[config.mk]
export PLATFORM = asap7
export DESIGN_NAME = checker9_resp_misr
export DESIGN_NICKNAME = d
export VERILOG_FILES = /design/src/rtl/checker9_resp_misr.sv
export SDC_FILE = /design/constraint.sdc
export NUM_CORES = 1
export LEC_CHECK = 0
export ABC_AREA = 1
export ABC_CLOCK_PERIOD_IN_PS = 370
export BUFFER_PORTS_ARGS = -buffer_cell BUFx4_ASAP7_75t_R
export CORE_MARGIN = 1
export CORE_UTILIZATION = 55
export CORNER = TC
export CTS_CLUSTER_SIZE = 28
export DETAILED_ROUTE_END_ITERATION = 16
export PLACE_DENSITY = 0.87
export RECOVER_POWER = 50
export SETUP_SLACK_MARGIN = 20.0
export SYNTH_ARGS = -nofsm -noshare
export SYNTH_HDL_FRONTEND = slang
export SYNTH_SLANG_ARGS = --single-unit
[constraint.sdc]
# times in ps, capacitances in fF
create_clock -name clk -period 370 [get_ports clk]
set_input_delay 37 -clock clk [delete_from_list [all_inputs] [get_ports clk]]
set_output_delay 37 -clock clk [all_outputs]
set_load 0.5 [all_outputs]
[src/rtl/checker9_resp_misr.sv]
`default_nettype none
// +--------------------------------------------------------------------------+
// | Module   : checker9_resp_misr                                            |
// | Purpose  : Response-compaction stage for the checker9 FSM. Compacts       |
// |            WINDOW samples of the WIDTH-bit output word into a Galois      |
// |            MISR signature, counts non-zero samples (saturating) and       |
// |            compares the final signature against a golden value.          |
// | Ports    : clk      - clock, all state changes on posedge                 |
// |            rst      - asynchronous reset, active low                      |
// |            start    - pulse, begins a run from IDLE or DONE               |
// |            abort    - return to IDLE from any state (beats start)         |
// |            y_in     - response word, bit0 = y1                            |
// |            exp_sig  - golden signature, latched into pass on DONE entry   |
// |            busy     - high while capturing                                |
// |            done     - high once WINDOW samples have been compacted        |
// |            pass     - signature matched exp_sig (valid only with done)    |
// |            sig_out  - current signature register                          |
// |            nz_cnt   - saturating count of sampled non-zero words          |
// | Revision : 1.0 - initial release                                          |
// +--------------------------------------------------------------------------+
module checker9_resp_misr #(
  parameter int               WIDTH  = 11,
  parameter int               WINDOW = 16,
  parameter logic [WIDTH-1:0] POLY   = 11'h005,
  parameter logic [WIDTH-1:0] SEED   = 11'h000,
  parameter int               CNT_W  = 8
) (
  input  logic             clk,
  input  logic             rst,
  input  logic             start,
  input  logic             abort,
  input  logic [WIDTH-1:0] y_in,
  input  logic [WIDTH-1:0] exp_sig,
  output logic             busy,
  output logic             done,
  output logic             pass,
  output logic [WIDTH-1:0] sig_out,
  output logic [CNT_W-1:0] nz_cnt
);

  // Sample counter is sized to hold WINDOW so it never wraps inside a run.
  localparam int                SCNT_W = $clog2(WINDOW + 1);
  localparam logic [SCNT_W-1:0] C_LAST = SCNT_W'(WINDOW - 1);

  typedef enum logic [1:0] {
    S_IDLE    = 2'd0,
    S_CAPTURE = 2'd1,
    S_DONE    = 2'd2
  } state_t;

  state_t             r_state;
  state_t             w_state_next;
  logic [WIDTH-1:0]   r_sig;
  logic [WIDTH-1:0]   w_sig_step;
  logic [CNT_W-1:0]   r_nz;
  logic [SCNT_W-1:0]  r_scnt;
  logic               r_pass;
  logic               w_last;

  // Galois MISR step: shift left, fold taps back in when the MSB leaves,
  // then absorb the response word.
  always_comb begin
    w_sig_step = {r_sig[WIDTH-2:0], 1'b0} ^ (r_sig[WIDTH-1] ? POLY : '0) ^ y_in;
  end

  assign w_last = (r_scnt == C_LAST);

  // Next-state logic. start is only honoured outside CAPTURE so a stray
  // pulse cannot restart a run in progress.
  always_comb begin
    w_state_next = r_state;
    if (abort) begin
      w_state_next = S_IDLE;
    end else begin
      case (r_state)
        S_IDLE, S_DONE: if (start)  w_state_next = S_CAPTURE;
        S_CAPTURE:      if (w_last) w_state_next = S_DONE;
        default:        w_state_next = S_IDLE;
      endcase
    end
  end

  always_ff @(posedge clk or negedge rst) begin
    if (!rst) begin
      r_state <= S_IDLE;
      r_sig   <= SEED;
      r_nz    <= '0;
      r_scnt  <= '0;
      r_pass  <= 1'b0;
    end else begin
      r_state <= w_state_next;
      if (abort) begin
        r_sig  <= SEED;
        r_nz   <= '0;
        r_scnt <= '0;
        r_pass <= 1'b0;
      end else if (r_state == S_CAPTURE) begin
        // y_in is only looked at here, so unknown values outside a run
        // never reach the state.
        r_sig  <= w_sig_step;
        r_scnt <= r_scnt + SCNT_W'(1);
        if ((|y_in) && !(&r_nz)) begin
          r_nz <= r_nz + CNT_W'(1);
        end
        // Verdict is frozen at DONE entry; later exp_sig changes are ignored.
        if (w_last) begin
          r_pass <= (w_sig_step == exp_sig);
        end
      end else if (start) begin
        r_sig  <= SEED;
        r_nz   <= '0;
        r_scnt <= '0;
        r_pass <= 1'b0;
      end
    end
  end

  assign busy    = (r_state == S_CAPTURE);
  assign done    = (r_state == S_DONE);
  assign pass    = r_pass & done;
  assign sig_out = r_sig;
  assign nz_cnt  = r_nz;

endmodule
`default_nettype wire

==> impl_metrics.py, run 1 <==
metrics = {
    "timing": {
        "hold_viol_final": 0,
        "min_period_ps": 294.2,
        "tightest_slew_ps": 119.9,
        "max_freq_mhz": 3399,
        "slew_viol_final": 0,
        "hold-worst-slack_ps": 11.25,
        "rsz0062_at_grt": "no",
        "post-route-period-util": 0.7951,
        "setup_viol": 0,
        "fin_tns_setup_ps": 0,
        "fin_worst_skew_ps": 4.839,
        "max-slew-margin-rel": 0.6254,
    },
    "pwr": {
        "p_sw_mw": 0.06520,
        "p_comb_frac": 0.394,
        "vdd.ir_drop.worst_mv": 1.567,
        "swShare": 0.3829,
        "power_leakage_nw": 27.87,
        "p_int_mw": 0.1050,
        "p_per_area_nw_per_um2": 4651,
        "power_mw": 0.1703,
        "pwr-share-clk": 0.213,
        "p_seq_frac": 0.393,
    },
    "finish": {
        "mostFrequentLayoutCells": "46 x BUFx4, 32 x INVx1, 27 x DFFASRHQNx1, 27 x TIEHIx1, 22 x NOR2x1",
        "area.growth.synth_to_final_pct": 26.18,
        "fin_area_sq_um": 36.61,
        "insertedDiodeCount": 0,
        "nets": 311,
        "drive_above_1_share": 0.3662,
        "finalNonFillerCells": 336,
        "mostFrequentLayoutCell": "BUFx4",
    },
    "placed_design": {
        "dpl.cell_count": 331,
        "gp_congestion": 0.5569,
        "place_hpwl_um": 428.8,
        "io_buffer_count": 47,
        "placed_area_sq_um": 36.33,
    },
    "critical_path": {
        "r2r-start": "nz_cnt[0]",
        "worst_setup_path_start_kind": "flip-flop",
        "reg2reg_depth": 9,
        "cp.required_ps": 406,
        "ff2ff_setup_slack_ps": 76,
        "path_max_fanout": 8,
        "critical_path_class": "flip-flop to flip-flop",
        "crit_arrival_ps": 330,
        "endpoint_kind": "flip-flop",
        "r2r-end": "nz_cnt[2]",
    },
    "routing": {
        "viasPerCell": 6.012,
        "drt_iter0_markers": 26,
        "ant_nets": 0,
        "m2Wirelength_um": 174,
        "first_pass_iters": 2,
        "route.m4.wl_um": 53,
        "vias": 2020,
        "drt_wl_total_um": 520,
        "wl_m3_um": 251,
        "route.detailed.drc": 0,
        "wire_per_inst_um": 1.548,
    },
    "grt": {
        "grt_use_total": 0.07839,
        "grt_first_pass_wirelength_um": 870,
        "grt_pass1_vias": 1984,
        "grt_max_degree": 28,
        "grt-ovfl-total": 0,
    },
    "clocking": {
        "cts.path.max_buffers": 2,
        "cts_max_level": 1,
        "cts_setup_buffers": 0,
        "clockRootBuffer": "BUFx2",
        "clock-sinks": 27,
        "cts_buffers": 3,
        "cts_tree": "built",
        "clk_latency_ps": 51,
        "clk_pin_slew_worst_paths_ps": 44,
    },
    "logic_synthesis": {
        "synthSimpleGateAreaFrac": 0.2729,
        "synthTopCellsByArea": "DFFASRHQNx1 35%, XOR2x2 9.9%, NOR2x1 6.3%, NAND3x1 5.5%, NAND2x2 5.0%",
        "synth-compound-area-share": 0.1688,
        "syn_area_per_cell_sq_um": 0.1402,
        "synthArstFlopShare": 1.000,
        "synthXorXnorAreaFrac": 0.1271,
        "seq_area_frac_synth": 0.3528,
        "yosysWarnings": 1,
        "synthCells": 207,
        "synthAdderAreaFrac": 0,
        "netlist.area_leader.share": 0.3528,
        "synth_comb_area_leader": "simple AND/OR/NAND/NOR gates",
        "synth_cell_types": 26,
        "ys_seq_elements": 27,
        "synth-main-ff-cell": "DFFASRHQNx1",
        "syn-cell-area_sq_um": 29.01,
        "synth.largest_area_cell": "DFFASRHQNx1",
    },
    "floorplanning": {
        "dieArea_sq_um": 85.80,
        "pin_count": 48,
        "coreArea_sq_um": 50.80,
        "rows": 26,
        "die_h_um": 9.263,
        "start_util": 0.5712,
        "die_width_um": 9.263,
    },
    "min_path": {
        "holdCritPathClass": "input pin to flip-flop",
        "whs_path_depth": 2,
        "hold_end": "r_state[0]",
        "min-delay-start": "start",
    },
    "run": {
        "max-cap-violations": 0,
    },
    "status": {
        "status": "completed",
    },
}
==> flip-flops by register name, indices dropped and copies added, names as in the netlist <==
name and count:
r_scnt 5, r_state 2, sig_out 11, r_pass 1, nz_cnt 8
==> worst max-delay path, stage by stage, from the launching register on <==
cell	delay, ps
DFFASRHQNx1	88
NOR2x2	28
NAND2x2	28
NOR2x2	27
NAND2x2	19
INVx2	9
OAI21x1	14
BUFx3	30
NAND3x1	18
NAND2x2	16
==> metrics by stage <==
step / worst slack [ps] / utilization
final: 75.81 / 0.7207
after CTS: 77.90 / 0.7224
after global routing: 64.98 / 0.7207
after floorplan: 87.89 / -
after global placement: 86.60 / 0.7153
after detailed placement: 82.17 / 0.7153
==> worst max path at each step <==
| stage | from | end | slack, ps |
|---|---|---|---|
| 6_report | nz_cnt[0] | nz_cnt[2] | 76 |
| 5_1_grt | nz_cnt[0] | nz_cnt[2] | 65 |
| 3_5_place_dp | nz_cnt[0] | nz_cnt[2] | 82 |
| 4_1_cts | nz_cnt[0] | nz_cnt[2] | 78 |
| 2_1_floorplan | nz_cnt[0] | nz_cnt[5] | 88 |
| 3_3_place_gp | nz_cnt[0] | nz_cnt[2] | 87 |
==> metal layers <==
metal  part of all wire  global-route usage
M7                    0                   0
M6                    0                   0
M5                0.077             0.03994
M4                 0.10             0.02361
M3                 0.48              0.1579
M2                 0.33              0.1621
==> Yosys cell counts, types with 6 or more instances <==
| library cell | instances |
|---|---|
| AND3x1 | 6 |
| AO21x1 | 10 |
| DFFASRHQNx1 | 27 |
| INVx1 | 32 |
| NAND2x1 | 16 |
| NAND2x2 | 10 |
| NAND3x1 | 10 |
| NOR2x1 | 21 |
| OAI21x1 | 9 |
| OAI22x1 | 9 |
| XOR2x2 | 18 |
==> power groups by stage <==
stage	Sequential, mW	Combinational (mW)	Clock (mW)
floorplan	0.0672	0.0487	0
global placement	0.0688	0.0668	0
detailed placement	0.0691	0.0674	0
CTS	0.0670	0.0677	0.0366
global route	0.0674	0.0704	0.0392
finish	0.0668	0.0671	0.0363
==> cell type report <==
type	instances	area, sq um
tap	52	1.516
clock buffer	4	0.2916
fill	254	14.19
tie	27	1.181
sequential	27	10.24
timing repair buffer	54	5.365
inverter	35	1.575
multi-input combinational	137	16.45
==> kinds of logic (layout without fill, tap and decap cells) <==
logic type             after synthesis  after routing
AO/OA/AOI/OAI                       43             43
XOR/XNOR                            23             23
other                                1             27
buffers and inverters               42             93
flip-flops                          27             27
AND/OR/NAND/NOR                     71             71
==> what timing repair did <==
action                    4_1_cts  5_1_grt
hold endpoints to repair       27        0
hold buffers                    1        0
resized for setup               0        0
(Power assumes the default switching activity.)
==> run 2, diff against run 1 <==
--- a/config.mk
+++ b/config.mk
@@ -6,14 +6,14 @@
 export NUM_CORES = 1
 export LEC_CHECK = 0
 export ABC_AREA = 1
-export ABC_CLOCK_PERIOD_IN_PS = 370
+export ABC_CLOCK_PERIOD_IN_PS = 260
 export BUFFER_PORTS_ARGS = -buffer_cell BUFx4_ASAP7_75t_R
 export CORE_MARGIN = 1
-export CORE_UTILIZATION = 55
+export CORE_UTILIZATION = 50
 export CORNER = TC
 export CTS_CLUSTER_SIZE = 28
 export DETAILED_ROUTE_END_ITERATION = 16
-export PLACE_DENSITY = 0.87
+export PLACE_DENSITY = 0.84
 export RECOVER_POWER = 50
 export SETUP_SLACK_MARGIN = 20.0
 export SYNTH_ARGS = -nofsm -noshare
==> constraint.sdc (replaced) <==
# times in ps, capacitances in fF
create_clock -name clk -period 260 [get_ports clk]
set_input_delay 26 -clock clk [delete_from_list [all_inputs] [get_ports clk]]
set_output_delay 26 -clock clk [all_outputs]
set_load 0.5 [all_outputs]
==> run 2 against run 1 <==
Clock skew is 0.92 ps higher. Worst hold slack worse by 8.6 ps. Fmax is 17% higher. Utilization is 0.51 points lower. Critical endpoint unchanged. Via count is 4.8% higher. Combinational power is 62% higher. Register-to-register slack worse by 67 ps. Critical path depth stayed put.
==> impl_metrics.py, run 2 (same netlist as run 1, synthesis figures left out) <==
metrics = {
    "routing": {
        "ant_nets": 0,
        "vias": 2116,
        "drt_wl_total_um": 558,
        "drt_iter0_markers": 28,
        "viasPerCell": 5.797,
        "first_pass_iters": 4,
        "wire_per_inst_um": 1.529,
        "route.detailed.drc": 0,
    },
    "finish": {
        "area.growth.synth_to_final_pct": 35.93,
        "mostFrequentLayoutCells": "47 x BUFx4, 29 x INVx1, 28 x BUFx3",
        "multi_input_area_sq_um": 16.68,
        "fin_area_sq_um": 39.44,
        "nFillCells": 291,
        "mostFrequentLayoutCell": "BUFx4",
        "finalNonFillerCells": 365,
        "nets": 338,
        "seq_area_sq_um": 10.24,
        "utilization": 0.7156,
        "drive_above_1_share": 0.4405,
        "insertedDiodeCount": 0,
        "largest_reg_flops": 11,
    },
    "floorplanning": {
        "rows": 27,
        "coreArea_sq_um": 55.11,
        "die_h_um": 9.617,
        "die_width_um": 9.617,
        "start_util": 0.5265,
        "pin_count": 48,
        "dieArea_sq_um": 92.49,
    },
    "clocking": {
        "cts_buffers": 3,
        "cts_tree": "built",
        "cts.path.max_buffers": 2,
        "cts_max_level": 1,
        "clk_pin_slew_worst_paths_ps": 50,
        "clk_latency_ps": 53,
        "clockRootBuffer": "BUFx2",
        "clock-sinks": 27,
    },
    "timing": {
        "hold-worst-slack_ps": 2.602,
        "post-route-period-util": 0.9660,
        "max-slew-margin-rel": 0.6252,
        "fin_worst_skew_ps": 5.764,
        "min_period_ps": 251.2,
        "max_freq_mhz": 3982,
        "tightest_slew_ps": 119.9,
        "setup_slack_ps": 8.850,
        "hold_viol_final": 0,
        "rsz0062_at_grt": "yes",
        "slew_viol_final": 0,
        "setup_viol": 0,
        "fin_tns_setup_ps": 0,
    },
    "grt": {
        "grt_use_total": 0.07595,
        "grt_pass1_vias": 2132,
        "gr-usage-m2": 0.1568,
        "grt_max_degree": 28,
        "top_usage_layer": "M3",
        "grt-ovfl-total": 0,
        "m4_usage": 0.01916,
        "grt.m3_usage": 0.1625,
        "grt_first_pass_wirelength_um": 886,
    },
    "critical_path": {
        "cp_cell_sequence": "NOR2x2 > NAND2x2 > NOR2x2 > NAND2x2 > INVx2 > OAI21x1 > BUFx6f > NAND3x1 > NAND2x2",
        "timing.critical_path.buf_inv": 2,
        "crit_arrival_ps": 288,
        "crit_path_max_incr_delay_ps": 76,
        "worst_setup_path_start_kind": "flip-flop",
        "path_max_fanout": 6,
        "critical_path_class": "flip-flop to flip-flop",
        "cp.required_ps": 297,
        "endpoint_kind": "flip-flop",
        "worst_path_max_delay_cell": "DFFASRHQNx1",
        "crit_path_frequent_cell": "NAND2x2",
        "path_delay_family": "simple AND/OR/NAND/NOR gates",
    },
    "pwr": {
        "vdd.ir_drop.worst_mv": 2.269,
        "power_leakage_nw": 33.61,
        "p_per_area_nw_per_um2": 6489,
        "power_mw": 0.2559,
    },
    "placed_design": {
        "placed_area_sq_um": 37.28,
        "preCtsSetupSlack_ps": 12.97,
        "gp_congestion": 0.5637,
        "dpl.cell_count": 340,
        "io_buffer_count": 47,
        "place_hpwl_um": 439.6,
    },
    "run": {
        "max-cap-violations": 0,
    },
    "min_path": {
        "holdCritPathClass": "input pin to flip-flop",
    },
    "status": {
        "status": "completed",
    },
}
run 2: final cells by class:
type	instances	share of cell area
Sequential cell	27	0.2595
Clock buffer	3	0.005545
Inverter	35	0.04140
Tie cell	27	0.02994
Tap cell	54	0.03993
Multi-Input combinational cell	137	0.4229
Timing Repair Buffer	81	0.1985
Clock inverter	1	0.002218
run 2: timing repair:
item                                    in CTS  in global routing
pin swaps                                    2                  4
gates cloned                                 1                  0
gates resized for setup                      1                  3
endpoints found under the setup margin      17                 11
hold buffers                                 3                  0
hold endpoints to repair                    28                  0
setup buffers                               10                  7
run 2: power by group:
group	leakage, nW	internal [mW]	switching (mW)
Sequential	3.94	0.0842	0.00844
Combinational	29.4	0.0575	0.0515
Clock	0.307	0.0140	0.0401
Total	33.6	0.156	0.100
run 2: path summary, 6_finish.rpt:
path / startpoint / end / slack [ps] / depth (start not counted)
worst max-delay path: nz_cnt[1] / nz_cnt[2] / 9 / 9
worst min-delay path: y_in[8] / sig_out[8] / 3 / 3
worst max register to register: nz_cnt[1] / nz_cnt[2] / 9 / 9
worst min register to register: sig_out[3] / sig_out[3] / 62 / 1
max in group asynchronous: rst / sig_out[9] / 210 / 3
min in group asynchronous: rst / nz_cnt[6] / 21 / 3
run 2: routing by layer:
layer / wire [um] / vias to the layer above
M1: - / 837
M2: 179 / 1115
M3: 285 / 132
M4: 57 / 32
M5: 36 / 0
M6: 0 / 0
M7: 0 / -
run 2: worst register-to-register path: cells and delay by family, from the launching register on:
kind	cells	stage delay (ps)
AND/OR/NAND/NOR	6	102
flip-flops	1	76
buffers and inverters	2	36
AO/OA/AOI/OAI	1	20
==> run 3, diff against run 2 <==
==> constraint.sdc (replaced) <==
# times in ps, capacitances in fF
create_clock -name clk -period 260 [get_ports clk]
set_input_delay 52 -clock clk [delete_from_list [all_inputs] [get_ports clk]]
set_output_delay 52 -clock clk [all_outputs]
set_load 0.5 [all_outputs]
==> run 3 against run 2 <==
Sequential cell count is the same. Worst setup slack improved by 3.0 ps. Die area unchanged. Fmax up 1.2%. Clock power shrank 4.8%. Critical endpoint is now nz_cnt[5]. Largest power group unchanged.
==> impl_metrics.py, run 3 (same netlist as run 1, synthesis figures left out) <==
metrics = {
    "finish": {
        "drive_above_1_share": 0.4589,
        "finalNonFillerCells": 370,
        "mostFrequentLayoutCell": "BUFx4",
        "insertedDiodeCount": 0,
        "utilization": 0.7262,
        "largest_reg_flops": 11,
        "nets": 343,
        "area.growth.synth_to_final_pct": 37.94,
        "mostFrequentLayoutCells": "42 x BUFx4, 35 x BUFx3, 27 x DFFASRHQNx1, 27 x TIEHIx1, 26 x INVx1",
        "fin_area_sq_um": 40.02,
    },
    "timing": {
        "setup_viol": 0,
        "max-slew-margin-rel": 0.6205,
        "setup_slack_ps": 11.86,
        "post-route-period-util": 0.9544,
        "hold_viol_final": 0,
        "tightest_slew_ps": 121.4,
        "max_freq_mhz": 4030,
        "rsz0062_at_grt": "yes",
        "fin_tns_setup_ps": 0,
        "fin_worst_skew_ps": 5.568,
        "min_period_ps": 248.1,
        "slew_viol_final": 0,
    },
    "routing": {
        "m2Wirelength_um": 184,
        "drt_iter0_markers": 34,
        "wl_m3_um": 300,
        "route.m4.wl_um": 60,
        "routed.top_layer": "M5",
        "vias": 2185,
        "ant_nets": 0,
        "route.detailed.drc": 0,
        "wire_per_inst_um": 1.576,
        "viasPerCell": 5.905,
        "first_pass_iters": 3,
        "drt_wl_total_um": 583,
    },
    "critical_path": {
        "reg2reg_depth": 9,
        "crit_arrival_ps": 286,
        "timing.critical_path.buf_inv": 2,
        "path_delay_family": "simple AND/OR/NAND/NOR gates",
        "path_max_fanout": 10,
        "crit_path_max_incr_delay_ps": 76,
        "cp.required_ps": 298,
        "cp_cell_sequence": "NOR2x2 > NAND2x2 > NOR2x2 > NAND2x2 > INVx2 > OAI21x1 > BUFx6f > NAND3x1 > NAND2x2",
        "worst_setup_path_start_kind": "flip-flop",
        "crit_cells": 9,
        "ff2ff_setup_slack_ps": 12,
        "critical_path_class": "flip-flop to flip-flop",
        "endpoint_kind": "flip-flop",
        "crit_path_frequent_cell": "NAND2x2",
        "worst_path_max_delay_cell": "DFFASRHQNx1",
        "r2r-start": "nz_cnt[1]",
        "r2r-end": "nz_cnt[5]",
    },
    "min_path": {
        "holdCritPathClass": "input pin to asynchronous set/reset pin",
    },
    "pwr": {
        "vdd.ir_drop.worst_mv": 2.163,
        "power_leakage_nw": 34.88,
        "p_per_area_nw_per_um2": 6457,
    },
    "placed_design": {
        "gp_congestion": 0.5373,
        "preCtsSetupSlack_ps": 10.35,
        "placed_area_sq_um": 37.40,
        "io_buffer_count": 47,
        "place_hpwl_um": 432.4,
        "dpl.cell_count": 342,
    },
    "grt": {
        "grt_use_total": 0.08138,
        "grt-ovfl-total": 0,
        "grt_pass1_vias": 2079,
        "grt_max_degree": 28,
        "grt_first_pass_wirelength_um": 947,
    },
    "run": {
        "max-cap-violations": 0,
    },
    "clocking": {
        "clk_pin_slew_worst_paths_ps": 44,
        "postCtsHoldBufs": 0,
        "cts_tree": "built",
        "cts.path.max_buffers": 2,
        "cts_max_level": 1,
        "clk_latency_ps": 52,
        "clockRootBuffer": "BUFx2",
        "clock-sinks": 27,
        "cts_buffers": 3,
    },
    "floorplanning": {
        "start_util": 0.5265,
        "pin_count": 48,
        "die_h_um": 9.617,
        "dieArea_sq_um": 92.49,
        "rows": 27,
        "coreArea_sq_um": 55.11,
        "die_width_um": 9.617,
    },
    "status": {
        "status": "completed",
    },
}
-- run 3: cell types whose count changed in the layout (fill, tap and decap cells not counted) --
cell    change
INVx2       +3
BUFx3       +7
BUFx4       -5
BUFx4f      +2
BUFx6f      +2
INVx1       -3
INVx4       -1
-- run 3: per-layer routing --
metal / track usage / vias to the layer above
M1: - / 847
M2: 0.1731 / 1147
M3: 0.1713 / 152
M4: 0.01688 / 39
M5: 0.03383 / 0
M6: 0 / 0
M7: 0 / -
-- run 3: layout make-up --
class | count | area (sq um)
Clock buffer | 4 | 0.2916
Fill cell | 267 | 15.09
Inverter | 35 | 1.677
Multi-Input combinational cell | 137 | 16.68
Sequential cell | 27 | 10.24
Tap cell | 54 | 1.575
Tie cell | 27 | 1.181
Timing Repair Buffer | 86 | 8.384
-- run 3: worst max-delay path by stage --
stage,start,to,slack [ps]
after global routing,nz_cnt[1],nz_cnt[5],5
after detailed placement,nz_cnt[1],nz_cnt[5],10
after floorplan,nz_cnt[0],nz_cnt[6],-20
after global placement,nz_cnt[0],nz_cnt[3],17
final,nz_cnt[1],nz_cnt[5],12
after CTS,nz_cnt[1],nz_cnt[5],14
-- run 3: stage by stage --
step                      power [mW]  hold WS, ps
after detailed placement      0.1967        62.85
after CTS                     0.2516        3.564
final                         0.2584        11.62
after global placement        0.1955        63.12
after floorplan               0.1663        30.84
after global routing          0.2690        11.36
-- run 3: worst reg2reg max path, stage by stage, from the launching register on --
cell	delay [ps]
DFFASRHQNx1	76
NOR2x2	19
NAND2x2	19
NOR2x2	16
NAND2x2	15
INVx2	9
OAI21x1	19
BUFx6f	28
NAND3x1	17
NAND2x2	16
-- run 3: what timing repair did --
action,CTS,global route
endpoints found under the setup margin,17,26
gates resized for setup,7,6
setup buffers,15,9
pin swaps,2,4
-- run 3: power by group --
| group | internal (mW) | total [mW] | leakage (nW) | switching (mW) |
|---|---|---|---|---|
| Sequential | 0.0843 | 0.0923 | 3.94 | 0.00801 |
| Clock | 0.0158 | 0.0516 | 0.273 | 0.0359 |
| Combinational | 0.0614 | 0.114 | 30.7 | 0.0531 |
